### config.mk
export PLATFORM = asap7
export DESIGN_NAME = video_output
export DESIGN_NICKNAME = d
export VERILOG_FILES = /design/src/rtl/clock_phases_pkg.sv /design/src/rtl/video_timing_pkg.sv /design/src/rtl/video_timing.sv /design/src/rtl/video_output.sv
export SDC_FILE = /design/constraint.sdc
export NUM_CORES = 1
export LEC_CHECK = 0
export ABC_AREA = 1
export BUFFER_PORTS_ARGS = -buffer_cell BUFx3_ASAP7_75t_R
export CAP_MARGIN = 30
export CORE_AREA = 1.5 1.5 9.3 9.5
export CORNER = WC
export CTS_BUF_LIST = BUFx8_ASAP7_75t_R BUFx16f_ASAP7_75t_R
export CTS_CLUSTER_SIZE = 20
export DETAILED_ROUTE_END_ITERATION = 8
export DIE_AREA = 0 0 10.8 11
export GPL_ROUTABILITY_DRIVEN = 0
export PLACE_DENSITY = 0.77
export SLEW_MARGIN = 10
export SYNTH_ARGS = -nofsm -noshare
export SYNTH_HDL_FRONTEND = slang
export SYNTH_SLANG_ARGS = --single-unit
### constraint.sdc
# times in ps, capacitances in fF
create_clock -name clock -period 375 [get_ports clock]
set_input_delay 75 -clock clock [delete_from_list [all_inputs] [get_ports clock]]
set_output_delay 75 -clock clock [all_outputs]
set_load 5 [all_outputs]
### src/rtl/clock_phases_pkg.sv
// Memory-arbiter phase codes shared by the video output and the memory manager.
package clock_phases_pkg;

  // One pixel slot: Idle -> VideoRead -> {MemWrite | MemRead | Nop} -> Complete.
  typedef enum logic [2:0] {
    PhaseIdle      = 3'd0,
    PhaseVideoRead = 3'd1,
    PhaseMemWrite  = 3'd2,
    PhaseMemRead   = 3'd3,
    PhaseNop       = 3'd4,
    PhaseComplete  = 3'd5
  } clock_phase_e;

endpackage

### src/rtl/video_timing_pkg.sv
// 640x480 display timing shared by the video path.
package video_timing_pkg;

  localparam int unsigned H_VISIBLE = 640;
  localparam int unsigned H_FRONT   = 16;
  localparam int unsigned H_SYNC    = 96;
  localparam int unsigned H_BACK    = 48;
  localparam int unsigned H_TOTAL   = H_VISIBLE + H_FRONT + H_SYNC + H_BACK;

  localparam int unsigned V_VISIBLE = 480;
  localparam int unsigned V_FRONT   = 10;
  localparam int unsigned V_SYNC    = 2;
  localparam int unsigned V_BACK    = 33;
  localparam int unsigned V_TOTAL   = V_VISIBLE + V_FRONT + V_SYNC + V_BACK;

  // Inclusive sync windows in counter coordinates.
  localparam int unsigned H_SYNC_START = H_VISIBLE + H_FRONT;
  localparam int unsigned H_SYNC_END   = H_SYNC_START + H_SYNC - 1;
  localparam int unsigned V_SYNC_START = V_VISIBLE + V_FRONT;
  localparam int unsigned V_SYNC_END   = V_SYNC_START + V_SYNC - 1;

  typedef logic [9:0] count_t;

endpackage

### src/rtl/video_timing.sv
// Horizontal/vertical raster counters with visible-region and sync-window decode.
module video_timing
  import video_timing_pkg::*;
(
  input  logic   clock,
  input  logic   reset,
  input  logic   advance,
  output count_t h_count,
  output count_t v_count,
  output logic   visible,
  output logic   h_sync_active,
  output logic   v_sync_active
);

  count_t h_count_q, h_count_d;
  count_t v_count_q, v_count_d;
  logic   h_last, v_last;

  // Next raster position: step right, wrap to the next line, wrap to the top of frame.
  always_comb begin
    h_last    = (h_count_q == count_t'(H_TOTAL - 1));
    v_last    = (v_count_q == count_t'(V_TOTAL - 1));
    h_count_d = h_count_q;
    v_count_d = v_count_q;
    if (advance) begin
      if (h_last) begin
        h_count_d = '0;
        v_count_d = v_last ? '0 : v_count_q + 1'b1;
      end else begin
        h_count_d = h_count_q + 1'b1;
      end
    end
  end

  // Counters only move on slot-complete edges.
  always_ff @(posedge clock or negedge reset) begin
    if (!reset) begin
      h_count_q <= '0;
      v_count_q <= '0;
    end else if (advance) begin
      h_count_q <= h_count_d;
      v_count_q <= v_count_d;
    end
  end

  // Region and sync-window decode of the current position.
  always_comb begin
    visible       = (h_count_q < count_t'(H_VISIBLE)) && (v_count_q < count_t'(V_VISIBLE));
    h_sync_active = (h_count_q >= count_t'(H_SYNC_START)) && (h_count_q <= count_t'(H_SYNC_END));
    v_sync_active = (v_count_q >= count_t'(V_SYNC_START)) && (v_count_q <= count_t'(V_SYNC_END));
  end

  assign h_count = h_count_q;
  assign v_count = v_count_q;

endmodule

### src/rtl/video_output.sv
// Framebuffer fetch address generation and registered pixel/sync output for a 640x480 display.
module video_output
  import clock_phases_pkg::*;
  import video_timing_pkg::*;
(
  input  logic        clock,
  input  logic        reset,
  input  logic [2:0]  currentState,
  output logic [16:0] videoAddress,
  input  logic [7:0]  videoData,
  input  logic        videoDataReady,
  output logic [7:0]  videoOutput,
  output logic        hSync,
  output logic        vSync
);

  count_t     h_count, v_count;
  logic       visible, h_sync_active, v_sync_active;
  logic       advance;
  logic [7:0] pixel_q, pixel_d;
  logic       h_sync_q, v_sync_q;

  // Codes 6..7 are simply not Complete, so they never advance the raster.
  assign advance = (currentState == PhaseComplete);

  video_timing u_timing (
    .clock         (clock),
    .reset         (reset),
    .advance       (advance),
    .h_count       (h_count),
    .v_count       (v_count),
    .visible       (visible),
    .h_sync_active (h_sync_active),
    .v_sync_active (v_sync_active)
  );

  // Address depends only on the counters so it is stable across the whole slot;
  // each source pixel covers a 2x2 block of display pixels.
  always_comb begin
    videoAddress = '0;
    pixel_d      = 8'h00;
    if (visible) begin
      videoAddress = {v_count[8:1], h_count[9:1]};
      pixel_d      = videoData;
    end
  end

  // Pixel byte loads on any ready strobe; blanking forces black.
  always_ff @(posedge clock or negedge reset) begin
    if (!reset) begin
      pixel_q <= 8'h00;
    end else if (videoDataReady) begin
      pixel_q <= pixel_d;
    end
  end

  // Active-low syncs are registered on the same edge that advances the counters.
  always_ff @(posedge clock or negedge reset) begin
    if (!reset) begin
      h_sync_q <= 1'b1;
      v_sync_q <= 1'b1;
    end else if (advance) begin
      h_sync_q <= ~h_sync_active;
      v_sync_q <= ~v_sync_active;
    end
  end

  assign videoOutput = pixel_q;
  assign hSync       = h_sync_q;
  assign vSync       = v_sync_q;

  // Bits that do not take part in the 2x2 address mapping.
  logic unused_count_bits;
  assign unused_count_bits = ^{v_count[9], v_count[0], h_count[0]};

endmodule

Word-level counts from Yosys, hierarchy flattened --
Index checks and enable logic that the tools add are counted.
Word-level totals: register bits 30, bits of input ports 14, word-level logic and storage cells 26
Cells by class: add/subtract/negate cells 2, $lt $le $gt $ge 6, eq/ne operators 3, muxes and demuxes 4, bitwise gates (word level) 2, reduce and logical (&&, ||, !) cells 4
Operators with widths (number):
- adder 10 x 1 -> 10 bit (second input constant) | 2
- == test 10 bit (second input constant) | 2
- 2-to-1 mux 10 bit | 2
- 2-to-1 mux 17 bit | 1
- >= comparator 10 bit (second input constant) | 1
- >= comparator 10 x 9 -> 1 bit (second input constant) | 1
- less-or-equal comparator 10 bit (second input constant) | 1
- less-or-equal comparator 10 x 9 -> 1 bit (second input constant) | 1
- < comparator 10 bit (second input constant) | 1
- < comparator 10 x 9 -> 1 bit (second input constant) | 1
- 2-to-1 mux 8 bit | 1
- == test 3 bit (second input constant) | 1
- logical AND 1 bit | 3
- NOT 1 bit | 2
- AND reduction 2 bit | 1

Depth between registers and ports, before layout --
Gate-level depths: netlist of the first run.
depth after elaboration 3, depth in mapped cells 7, gate-level depth less buffers 7

Modules after synthesis --
A second synthesis of the first run with hierarchy kept.
Unflattened totals: cell total of the unflattened synthesis 219, area total of the unflattened synthesis 29.189 um^2
Modules (own cells, without submodules):
- video_timing | times used 1, cells an instance 154, area an instance 20.631 um^2, sequential area each 7.582 um^2
- video_output | times used 1, cells an instance 65, area an instance 8.558 um^2, sequential area each 3.791 um^2

Worst setup path after synthesis of the first run --
OpenSTA, ideal clock, no wires.
path type reg2out, start register u_timing.h_count_q[7] (netlist: u_timing.h_count[7]), end output port videoAddress[12], arrival 332.2 ps, path slack -32.2 ps, cell stages (with the launch flop) 7, path through DFFASRHQNx1 INVx2 AND3x1 OR3x1 NOR2x2 INVx3 NOR2x1
On the way: longest elaborated chain between the ends 3
RTL lines:
- start: declaration | RTL line video_timing.sv:15 | count_t h_count_q, h_count_d;
- start signal: assignment | RTL line video_timing.sv:41 | h_count_q <= h_count_d;
- < comparator 10 bit | RTL line video_timing.sv:48 | visible = (h_count_q < count_t'(H_VISIBLE)) && (v_count_q < count_t'(V_VISIBLE));
- logical AND 1 bit | RTL line video_timing.sv:48
- 2-to-1 mux 17 bit | RTL line video_output.sv:42 | if (visible) begin
- end: declaration | RTL line video_output.sv:9 | output logic [16:0] videoAddress,
Every way passes these cells.

Final worst setup path of the first run --
start register u_timing.h_count_q[8] (netlist: u_timing.h_count[8]), end output port videoAddress[14]
Same word-level chain as after synthesis.

==> impl_metrics.csv, run 1 <==
group,metric,value,unit
clocking,postCtsHoldBufs,0,
floorplan,die-area,119,µm²
cells_and_area,drive_gt1_share,44.4,%
timing,final_hold_viol_count,0,
status,status,"finished, violations left",
run,maxCapViolCount,0,
floorplan,io_pins,41,
route,ant_nets,0,
critical_path,crit_arrival,392,ps
cells_and_area,nFillCells,326,
timing,setup_viol,29,
global_routing,grt_max_degree,31,
global_routing,grt_pass1_vias,2116,
timing,maxSlewViolCount,0,
synthesis,synth_cells,217,
clocking,clk_pin_slew_worst_paths,21,ps
cells_and_area,seq_area,11.4,µm²
floorplan,rows,29,
cells_and_area,final_nets,345,
critical_path,critPathKind,"reg -> out",
clocking,htreeDepth,2,
timing,tightest_slew,143,ps
timing,rsz0062_at_grt,"yes",
route,vias_per_cell,5.50,
clocking,clockBufferDepth,2,
hold_path,hold_path_class,"in -> async",
clocking,cts_made_buffers,5,
power,ir_drop,2.62,mV
floorplan,initial_utilization,49.4,%
placement,placedCellCount,377,
critical_path,cp-start-kind,"register",
status,violations,"negative setup slack",
synthesis,ys_seq_area_share,37.8,%
timing,period_share,124,%
cells_and_area,final_cells,389,
placement,dpl.hpwl,467,µm
clocking,clk_latency,66,ps
critical_path,crit_fanout,7,
clocking,root_buffer,"BUFx8",
critical_path,crit_required,300,ps
route,drt-total-wl,589,µm
floorplan,core_area,60.9,µm²
cells_and_area,diodes,0,
power,cellPowerDensity,6910,nW/µm²
route,num_vias,2139,
global_routing,grt-busiest-layer,"M2",
global_routing,globalRouteTotalUtil,6.43,%
cells_and_area,multi_input_area,17.5,µm²
placement,portBuffers,40,
synthesis,syn_avg_cell_area,0.138,µm²
cells_and_area,areaGrowthSynthToFinish,40.8,%
synthesis,syn_area,30.0,µm²
synthesis,ys_ff_latch,30,
floorplan,die_w,10.8,µm
route,dr.pass1.iters,2,
global_routing,globalRoutem4Util,2.51,%
floorplan,dieHeight,11,µm
global_routing,gr-usage-m3,13.4,%
global_routing,grt_overflow_total,0,
route,drc,0,
timing,worst_slack,-91.8,ps
power,p_leak,562,nW
power,power.total,0.293,mW
synthesis,synth.distinct_cells,29,
timing,fmax,2140,MHz
route,drt_iter0_markers,18,
route,avgRoutedWirePerCell,1.51,µm
clocking,clock-sinks,30,
synthesis,yosys_warnings,1,
timing,relSlewSlack,55.4,%
global_routing,grt_pass1_wl,986,µm
timing,finalClockSkew,2.73,ps
critical_path,ff2ff_path_depth,8,
clocking,cts_tree,"done",
global_routing,grt_use_m2,13.7,%
timing,period_minus_slack,467,ps
critical_path,cp-end-kind,"primary output",
## final cells by class
class,count,area share [%]
Clock buffer,5,2.07
Tie cell,30,3.10
Sequential cell,30,26.9
Tap cell,58,4.00
Timing Repair Buffer,80,18.5
Inverter,35,3.89
Multi-Input combinational cell,149,41.3
Clock inverter,2,0.276
## placed cells by master (no fill, tap or decap)
cell type    Yosys  final
OAI21x1         17     17
NAND2x1         35     33
OA21x2           3      3
BUFx2            1     31
NAND3x1          2      2
AOI21x1          8      8
XOR2x2           8      8
DFFASRHQNx1     30     30
OR2x2            2      2
BUFx6f           1     22
AND2x2          13      7
OAI22x1          1      1
NOR2x2           8      9
TIEHIx1          1     30
INVx1           30     30
NAND3x2          2      3
AOI22x1          1      1
BUFx8            0      5
OR3x1            4      4
AND4x1           2      2
AO21x1           4      4
AND3x1           5      4
AND3x4           0      1
AND5x1           1      1
INVx4            0      1
INVx2            4      5
NAND2x2          3      5
NOR2x1          15     14
NOR3x1           3      3
BUFx3            0     27
INVx3            1      1
AND2x4          11     17
## critical path: stages, from the launching register on
cell	delay [ps]
DFFASRHQNx1	111
AND3x1	39
OR3x1	52
NOR2x2	29
BUFx6f	38
AND2x4	30
BUFx6f	27
## cells by family after synthesis
logic type | count (synthesis) | share of synthesized area, %
simple gates | 106 | 37.9
buf+inv | 38 | 6.99
compound gates | 34 | 12.9
flops | 30 | 37.8
xor+xnor | 8 | 4.27
other cells | 1 | 0.146
## synth_stat cells
| library cell | n | area, µm² |
|---|---|---|
| AND2x2 | 13 | 1.14 |
| AND2x4 | 11 | 1.60 |
| AND3x1 | 5 | 0.437 |
| AND4x1 | 2 | 0.204 |
| AND5x1 | 1 | 0.117 |
| AO21x1 | 4 | 0.350 |
| AOI21x1 | 8 | 0.933 |
| AOI22x1 | 1 | 0.146 |
| BUFx12f | 1 | 0.262 |
| BUFx2 | 1 | 0.0729 |
| BUFx6f | 1 | 0.146 |
| DFFASRHQNx1 | 30 | 11.4 |
| INVx1 | 30 | 1.31 |
| INVx2 | 4 | 0.233 |
| INVx3 | 1 | 0.0729 |
| NAND2x1 | 35 | 3.06 |
| NAND2x2 | 3 | 0.437 |
| NAND3x1 | 2 | 0.321 |
| NAND3x2 | 2 | 0.583 |
| NOR2x1 | 15 | 1.31 |
| NOR2x2 | 8 | 1.17 |
| NOR3x1 | 3 | 0.481 |
| OA21x2 | 3 | 0.306 |
| OAI21x1 | 17 | 1.98 |
| OAI22x1 | 1 | 0.146 |
| OR2x2 | 2 | 0.175 |
| OR3x1 | 4 | 0.350 |
| TIEHIx1 | 1 | 0.0437 |
| XOR2x2 | 8 | 1.28 |
## through the flow
step                      worst slack [ps]  hold slack (ps)  cell area, µm²  setup TNS [ps]  util [%]
after floorplan                      -29.9             32.2            31.4            -341         -
after global placement               -26.7             83.2            38.9            -604      63.8
after detailed placement             -29.2             84.8            38.9            -752      63.8
after CTS                            -96.5             28.5            42.0           -1612      69.0
after global routing                  -103             29.0            42.3           -1926      69.5
final                                -91.8             25.4            42.3           -1556      69.5
## registers in the layout, indices dropped and copies added, names as in the netlist
| name | flops |
|---|---|
| videoOutput | 8 |
| u_timing.v_count | 10 |
| u_timing.h_count | 10 |
| vSync | 1 |
| hSync | 1 |
## what timing repair did
action,4_1_cts,5_1_grt
resized for setup,52,6
cloned,1,0
setup buffers,2,3
setup endpoints to repair,35,34
endpoints found under the hold margin,0,0
pin swaps,3,3
## worst paths after layout
check / start / endpoint / slack (ps)
setup / recovery: u_timing.h_count[8]$_DFFE_PN0P_ / videoAddress[14] / -92
hold / removal: reset / u_timing.v_count[8]$_DFFE_PN0P_ / 25
setup reg to reg: u_timing.h_count[9]$_DFFE_PN0P_ / u_timing.v_count[4]$_DFFE_PN0P_ / -9
hold reg to reg: hSync$_DFFE_PN1P_ / hSync$_DFFE_PN1P_ / 84
max in group asynchronous: reset / hSync$_DFFE_PN1P_ / 273
min in group clock: videoData[2] / videoOutput[2]$_DFFE_PN0P_ / 41
## power breakdown
part / switching, mW / internal (mW) / leakage, nW / total (mW)
clock network: 0.0273 / 0.0365 / 17.9 / 0.0637
logic: 0.0750 / 0.0685 / 469 / 0.144
registers: 0.00796 / 0.0768 / 74.9 / 0.0849
total: 0.110 / 0.182 / 562 / 0.293
## per-layer routing
| metal | wire length [µm] | up-vias |
|---|---|---|
| M1 | - | 867 |
| M2 | 225 | 1146 |
| M3 | 297 | 108 |
| M4 | 51 | 18 |
| M5 | 14 | 0 |
| M6 | 0 | 0 |
| M7 | 0 | - |
(Power assumes the default switching activity.)
==> run 2, diff against run 1 <==
CTS_BUF_LIST = unset   (was BUFx8_ASAP7_75t_R BUFx16f_ASAP7_75t_R)
==> impl_metrics.csv, run 2 (synthesis gave the netlist of run 1 again) <==
group,metric,value,unit
placement,placedCellCount,377,
timing,finalClockSkew,7.16,ps
cells_and_area,diodes,0,
route,vias_per_cell,5.46,
critical_path,cp-start-kind,"register",
route,drt_iter0_markers,5,
power,cellPowerDensity,6750,nW/µm²
clocking,htreeDepth,2,
timing,hold_slack,7.86,ps
critical_path,crit_fanout,7,
status,violations,"negative setup slack",
route,drc,0,
timing,rsz0062_at_grt,"yes",
clocking,cts_made_buffers,5,
floorplan,initial_utilization,49.4,%
timing,maxSlewViolCount,0,
cells_and_area,final_cell_area,42.3,µm²
global_routing,grt_max_degree,31,
timing,period_share,129,%
global_routing,grt_use_m2,13.8,%
timing,tightest_slew,143,ps
global_routing,grt_pass1_wl,988,µm
status,status,"finished, violations left",
critical_path,crit_arrival,408,ps
power,p_leak,562,nW
global_routing,grt_overflow_total,0,
floorplan,rows,29,
placement,preCtsSetupSlack,-29.2,ps
timing,period_minus_slack,483,ps
route,avgRoutedWirePerCell,1.50,µm
floorplan,die_w,10.8,µm
clocking,clk_latency,76,ps
cells_and_area,fin_util,69.4,%
placement,dpl.hpwl,467,µm
timing,final_hold_viol_count,0,
route,ant_nets,0,
cells_and_area,areaGrowthSynthToFinish,40.7,%
clocking,root_buffer,"BUFx2",
critical_path,critPathKind,"reg -> out",
power,ir_drop,2.23,mV
clocking,cts_tree,"done",
floorplan,die-area,119,µm²
timing,fmax,2070,MHz
cells_and_area,drive_gt1_share,44.6,%
clocking,clock-sinks,30,
route,num_vias,2130,
placement,portBuffers,40,
run,maxCapViolCount,0,
global_routing,gr-usage-m3,13.3,%
clocking,clk_pin_slew_worst_paths,44,ps
placement,place_area,38.9,µm²
cells_and_area,final_cells,390,
timing,relSlewSlack,55.2,%
floorplan,core_area,60.9,µm²
cells_and_area,final_nets,346,
floorplan,dieHeight,11,µm
cells_and_area,nFillCells,324,
route,dr.pass1.iters,2,
critical_path,cp-end-kind,"primary output",
global_routing,globalRouteTotalUtil,6.42,%
cells_and_area,final_cell_mix,"BUFx2 (34), NAND2x1 (33), INVx1 (30), DFFASRHQNx1 (30), TIEHIx1 (30)",
clocking,clockBufferDepth,2,
timing,setup_viol,30,
global_routing,grt-busiest-layer,"M2",
global_routing,grt_pass1_vias,2110,
hold_path,hold_path_class,"in -> async",
critical_path,crit_required,300,ps
floorplan,io_pins,41,
global_routing,globalRoutem4Util,2.61,%
timing,worst_slack,-108,ps
cells_and_area,final_common_cell,"BUFx2",
route,drt-total-wl,586,µm
## run 2: worst max-delay path, cell delays in order, from the launching register on
cell	delay, ps
DFFASRHQNx1	118
AND3x1	39
OR3x1	52
NOR2x2	29
BUFx6f	37
AND2x4	30
BUFx6f	27
## run 2: metal layers
layer / vias up / wire (µm) / share of wire [%]
M5: 0 / 13 / 2.2
M7: - / 0 / 0
M4: 21 / 54 / 9.2
M6: 0 / 0 / 0
M3: 99 / 295 / 50
M2: 1141 / 221 / 38
M1: 869 / - / -
## run 2: worst paths after layout
kind / from / cells after the start / to / slack, ps
min in group clock: videoData[1] / 3 / videoOutput[1]$_DFFE_PN0P_ / 23
max: u_timing.h_count[8]$_DFFE_PN0P_ / 6 / videoAddress[14] / -108
min: reset / 1 / u_timing.v_count[8]$_DFFE_PN0P_ / 8
min reg2reg: vSync$_DFFE_PN1P_ / 1 / vSync$_DFFE_PN1P_ / 83
max reg2reg: u_timing.h_count[9]$_DFFE_PN0P_ / 8 / u_timing.v_count[4]$_DFFE_PN0P_ / -11
max in group asynchronous: reset / 1 / vSync$_DFFE_PN1P_ / 286
## run 2: final cells by class
cell class                      instances  area [µm²]  area share, %
Multi-Input combinational cell        149        17.5           41.3
Tie cell                               30        1.31           3.10
Sequential cell                        30        11.4           26.9
Clock buffer                            7       0.773           1.83
Tap cell                               58        1.69           4.00
Inverter                               35        1.65           3.90
Timing Repair Buffer                   81        8.00           18.9
## run 2: power by group
part / internal (mW) / switching, mW / leakage, nW
Sequential: 0.0762 / 0.00732 / 74.9
Combinational: 0.0712 / 0.0761 / 474
Clock: 0.0281 / 0.0257 / 13.2
## run 2: through the flow
stage,power [mW],TNS [ps]
floorplan,0.176,-341
global placement,0.213,-604
detailed placement,0.214,-752
CTS,0.283,-1961
global route,0.296,-2335
finish,0.285,-1869
## run 2: what timing repair did
action / CTS / global route
hold buffers: 0 / 0
gates resized for setup: 55 / 6
setup endpoints to repair: 35 / 36
pin swaps: 3 / 4
setup buffers: 2 / 4
cloned: 1 / 0
==> run 3, diff against run 2 <==
CORE_AREA = 1.5 1.5 8.7 8.9   (was 1.5 1.5 9.3 9.5)
DIE_AREA = 0 0 10.2 10.4   (was 0 0 10.8 11)
PLACE_DENSITY = 0.84   (was 0.77)
clock period = 580 ps   (was 375 ps; I/O delays follow)
==> impl_metrics.csv, run 3 (synthesis gave the netlist of run 1 again) <==
group,metric,value,unit
power,seq_power_share,38.5,%
cells_and_area,areaGrowthSynthToFinish,22.5,%
route,drc,0,
clocking,htreeDepth,2,
power,power.share.combinational,45.5,%
floorplan,dieHeight,10.4,µm
route,avgRoutedWirePerCell,1.49,µm
cells_and_area,multi_input_area,16.5,µm²
cells_and_area,nFillCells,276,
hold_path,hold_path_class,"in -> async",
power,cellPowerDensity,4180,nW/µm²
placement,dpl.hpwl,407,µm
timing,period_share,96.9,%
cells_and_area,final_nets,308,
global_routing,grt-busiest-layer,"M2",
floorplan,io_pins,41,
cells_and_area,final_common_cell,"BUFx3",
floorplan,rows,26,
power,sw_frac_of_total,41.7,%
global_routing,grt_overflow_total,0,
floorplan,die_w,10.2,µm
critical_path,crit_arrival,446,ps
clocking,clk_pin_slew_worst_paths,43,ps
timing,finalClockSkew,6.90,ps
power,power.total,0.154,mW
cells_and_area,diodes,0,
run,maxCapViolCount,0,
clocking,postCtsHoldBufs,0,
route,num_vias,1984,
placement,portBuffers,40,
timing,fmax,1780,MHz
route,ant_nets,0,
critical_path,cp-start-kind,"register",
cells_and_area,final_cell_mix,"BUFx3 (40), NAND2x1 (35), INVx1 (30), DFFASRHQNx1 (30), TIEHIx1 (30)",
global_routing,globalRouteTotalUtil,6.12,%
critical_path,critPathKind,"reg -> out",
clocking,clk_latency,75,ps
global_routing,grt_max_degree,31,
placement,place_area,35.9,µm²
power,p_switching,0.0643,mW
clocking,clock-sinks,30,
clocking,root_buffer,"BUFx2",
clocking,cts_tree,"done",
clocking,clockBufferDepth,2,
clocking,cts_made_buffers,5,
timing,rsz0062_at_grt,"no",
critical_path,cp-end-kind,"primary output",
timing,final_hold_viol_count,0,
critical_path,crit_fanout,9,
global_routing,globalRoutem4Util,2.38,%
power,p_leak,423,nW
cells_and_area,drive_gt1_share,36.1,%
floorplan,core_area,50.4,µm²
timing,setup_viol,0,
timing,worst_slack,17.7,ps
route,vias_per_cell,5.73,
route,drt-total-wl,515,µm
timing,relSlewSlack,55.2,%
global_routing,gr-usage-m3,11.6,%
floorplan,die-area,106,µm²
power,clkPwrFrac,16.0,%
status,status,"complete, no violations",
cells_and_area,fin_util,73.0,%
cells_and_area,final_cell_area,36.8,µm²
timing,maxSlewViolCount,0,
route,drt_iter0_markers,24,
route,dr.pass1.iters,3,
global_routing,grt_use_m2,13.6,%
floorplan,initial_utilization,59.6,%
cells_and_area,seq_area,11.4,µm²
power,power.internal,0.0893,mW
placement,preCtsSetupSlack,80.9,ps
power,ir_drop,1.08,mV
timing,tns,0,ps
critical_path,crit_required,464,ps
global_routing,grt_pass1_wl,843,µm
timing,period_minus_slack,562,ps
timing,tightest_slew,143,ps
global_routing,grt_pass1_vias,1908,
## run 3: cell count changes in the layout (fill, tap and decap cells not counted), sizes merged
| cell | delta |
|---|---|
| BUF | -37 |
| NAND3 | -1 |
## run 3: power by group through the flow
stage	clock network, mW	registers [mW]	logic, mW
after floorplan	0	0.0595	0.0545
after global placement	0	0.0605	0.0698
after detailed placement	0	0.0606	0.0701
after CTS	0.0249	0.0594	0.0704
after global routing	0.0262	0.0597	0.0732
final	0.0246	0.0593	0.0700
## run 3: final timing paths
check	cells after the start	slack [ps]	end	start
setup / recovery	8	18	videoAddress[12]	u_timing.h_count[9]$_DFFE_PN0P_
hold / removal	1	50	u_timing.v_count[8]$_DFFE_PN0P_	reset
setup reg to reg	7	129	u_timing.v_count[4]$_DFFE_PN0P_	u_timing.h_count[4]$_DFFE_PN0P_
hold reg to reg	1	83	vSync$_DFFE_PN1P_	vSync$_DFFE_PN1P_
max in group asynchronous	1	447	vSync$_DFFE_PN1P_	reset
min in group clock	3	68	videoOutput[5]$_DFFE_PN0P_	videoData[5]
## run 3: routing by layer
metal  routed length (µm)  vias up
M7                      0        -
M6                      0        0
M5                     23        0
M4                     51       22
M3                    246       88
M2                    194     1083
M1                      -      791
## run 3: layout make-up
class	count	share of cell area, %
Clock buffer	7	1.39
Inverter	35	4.40
Multi-Input combinational cell	148	44.9
Sequential cell	30	30.9
Tap cell	52	4.12
Tie cell	30	3.57
Timing Repair Buffer	44	10.7
## run 3: per-stage QoR
stage                     hold slack, ps  std cells
after floorplan                     73.2        246
after global placement              83.3        336
after detailed placement            84.6        336
after CTS                           52.0        345
after global routing                49.1        346
final                               49.8        346
## run 3: critical path, cell delays in order (launching register included)
cell and delay (ps):
DFFASRHQNx1 119, INVx2 36, AND3x1 47, OR3x1 35, NOR2x2 22, BUFx6f 40
INVx3 14, NOR2x1 14, BUFx3 43
## run 3: timing repair
| action | CTS | global route |
|---|---|---|
| resized for setup | 0 | 0 |
| setup buffers | 2 | 1 |
| setup endpoints to repair | 17 | 2 |
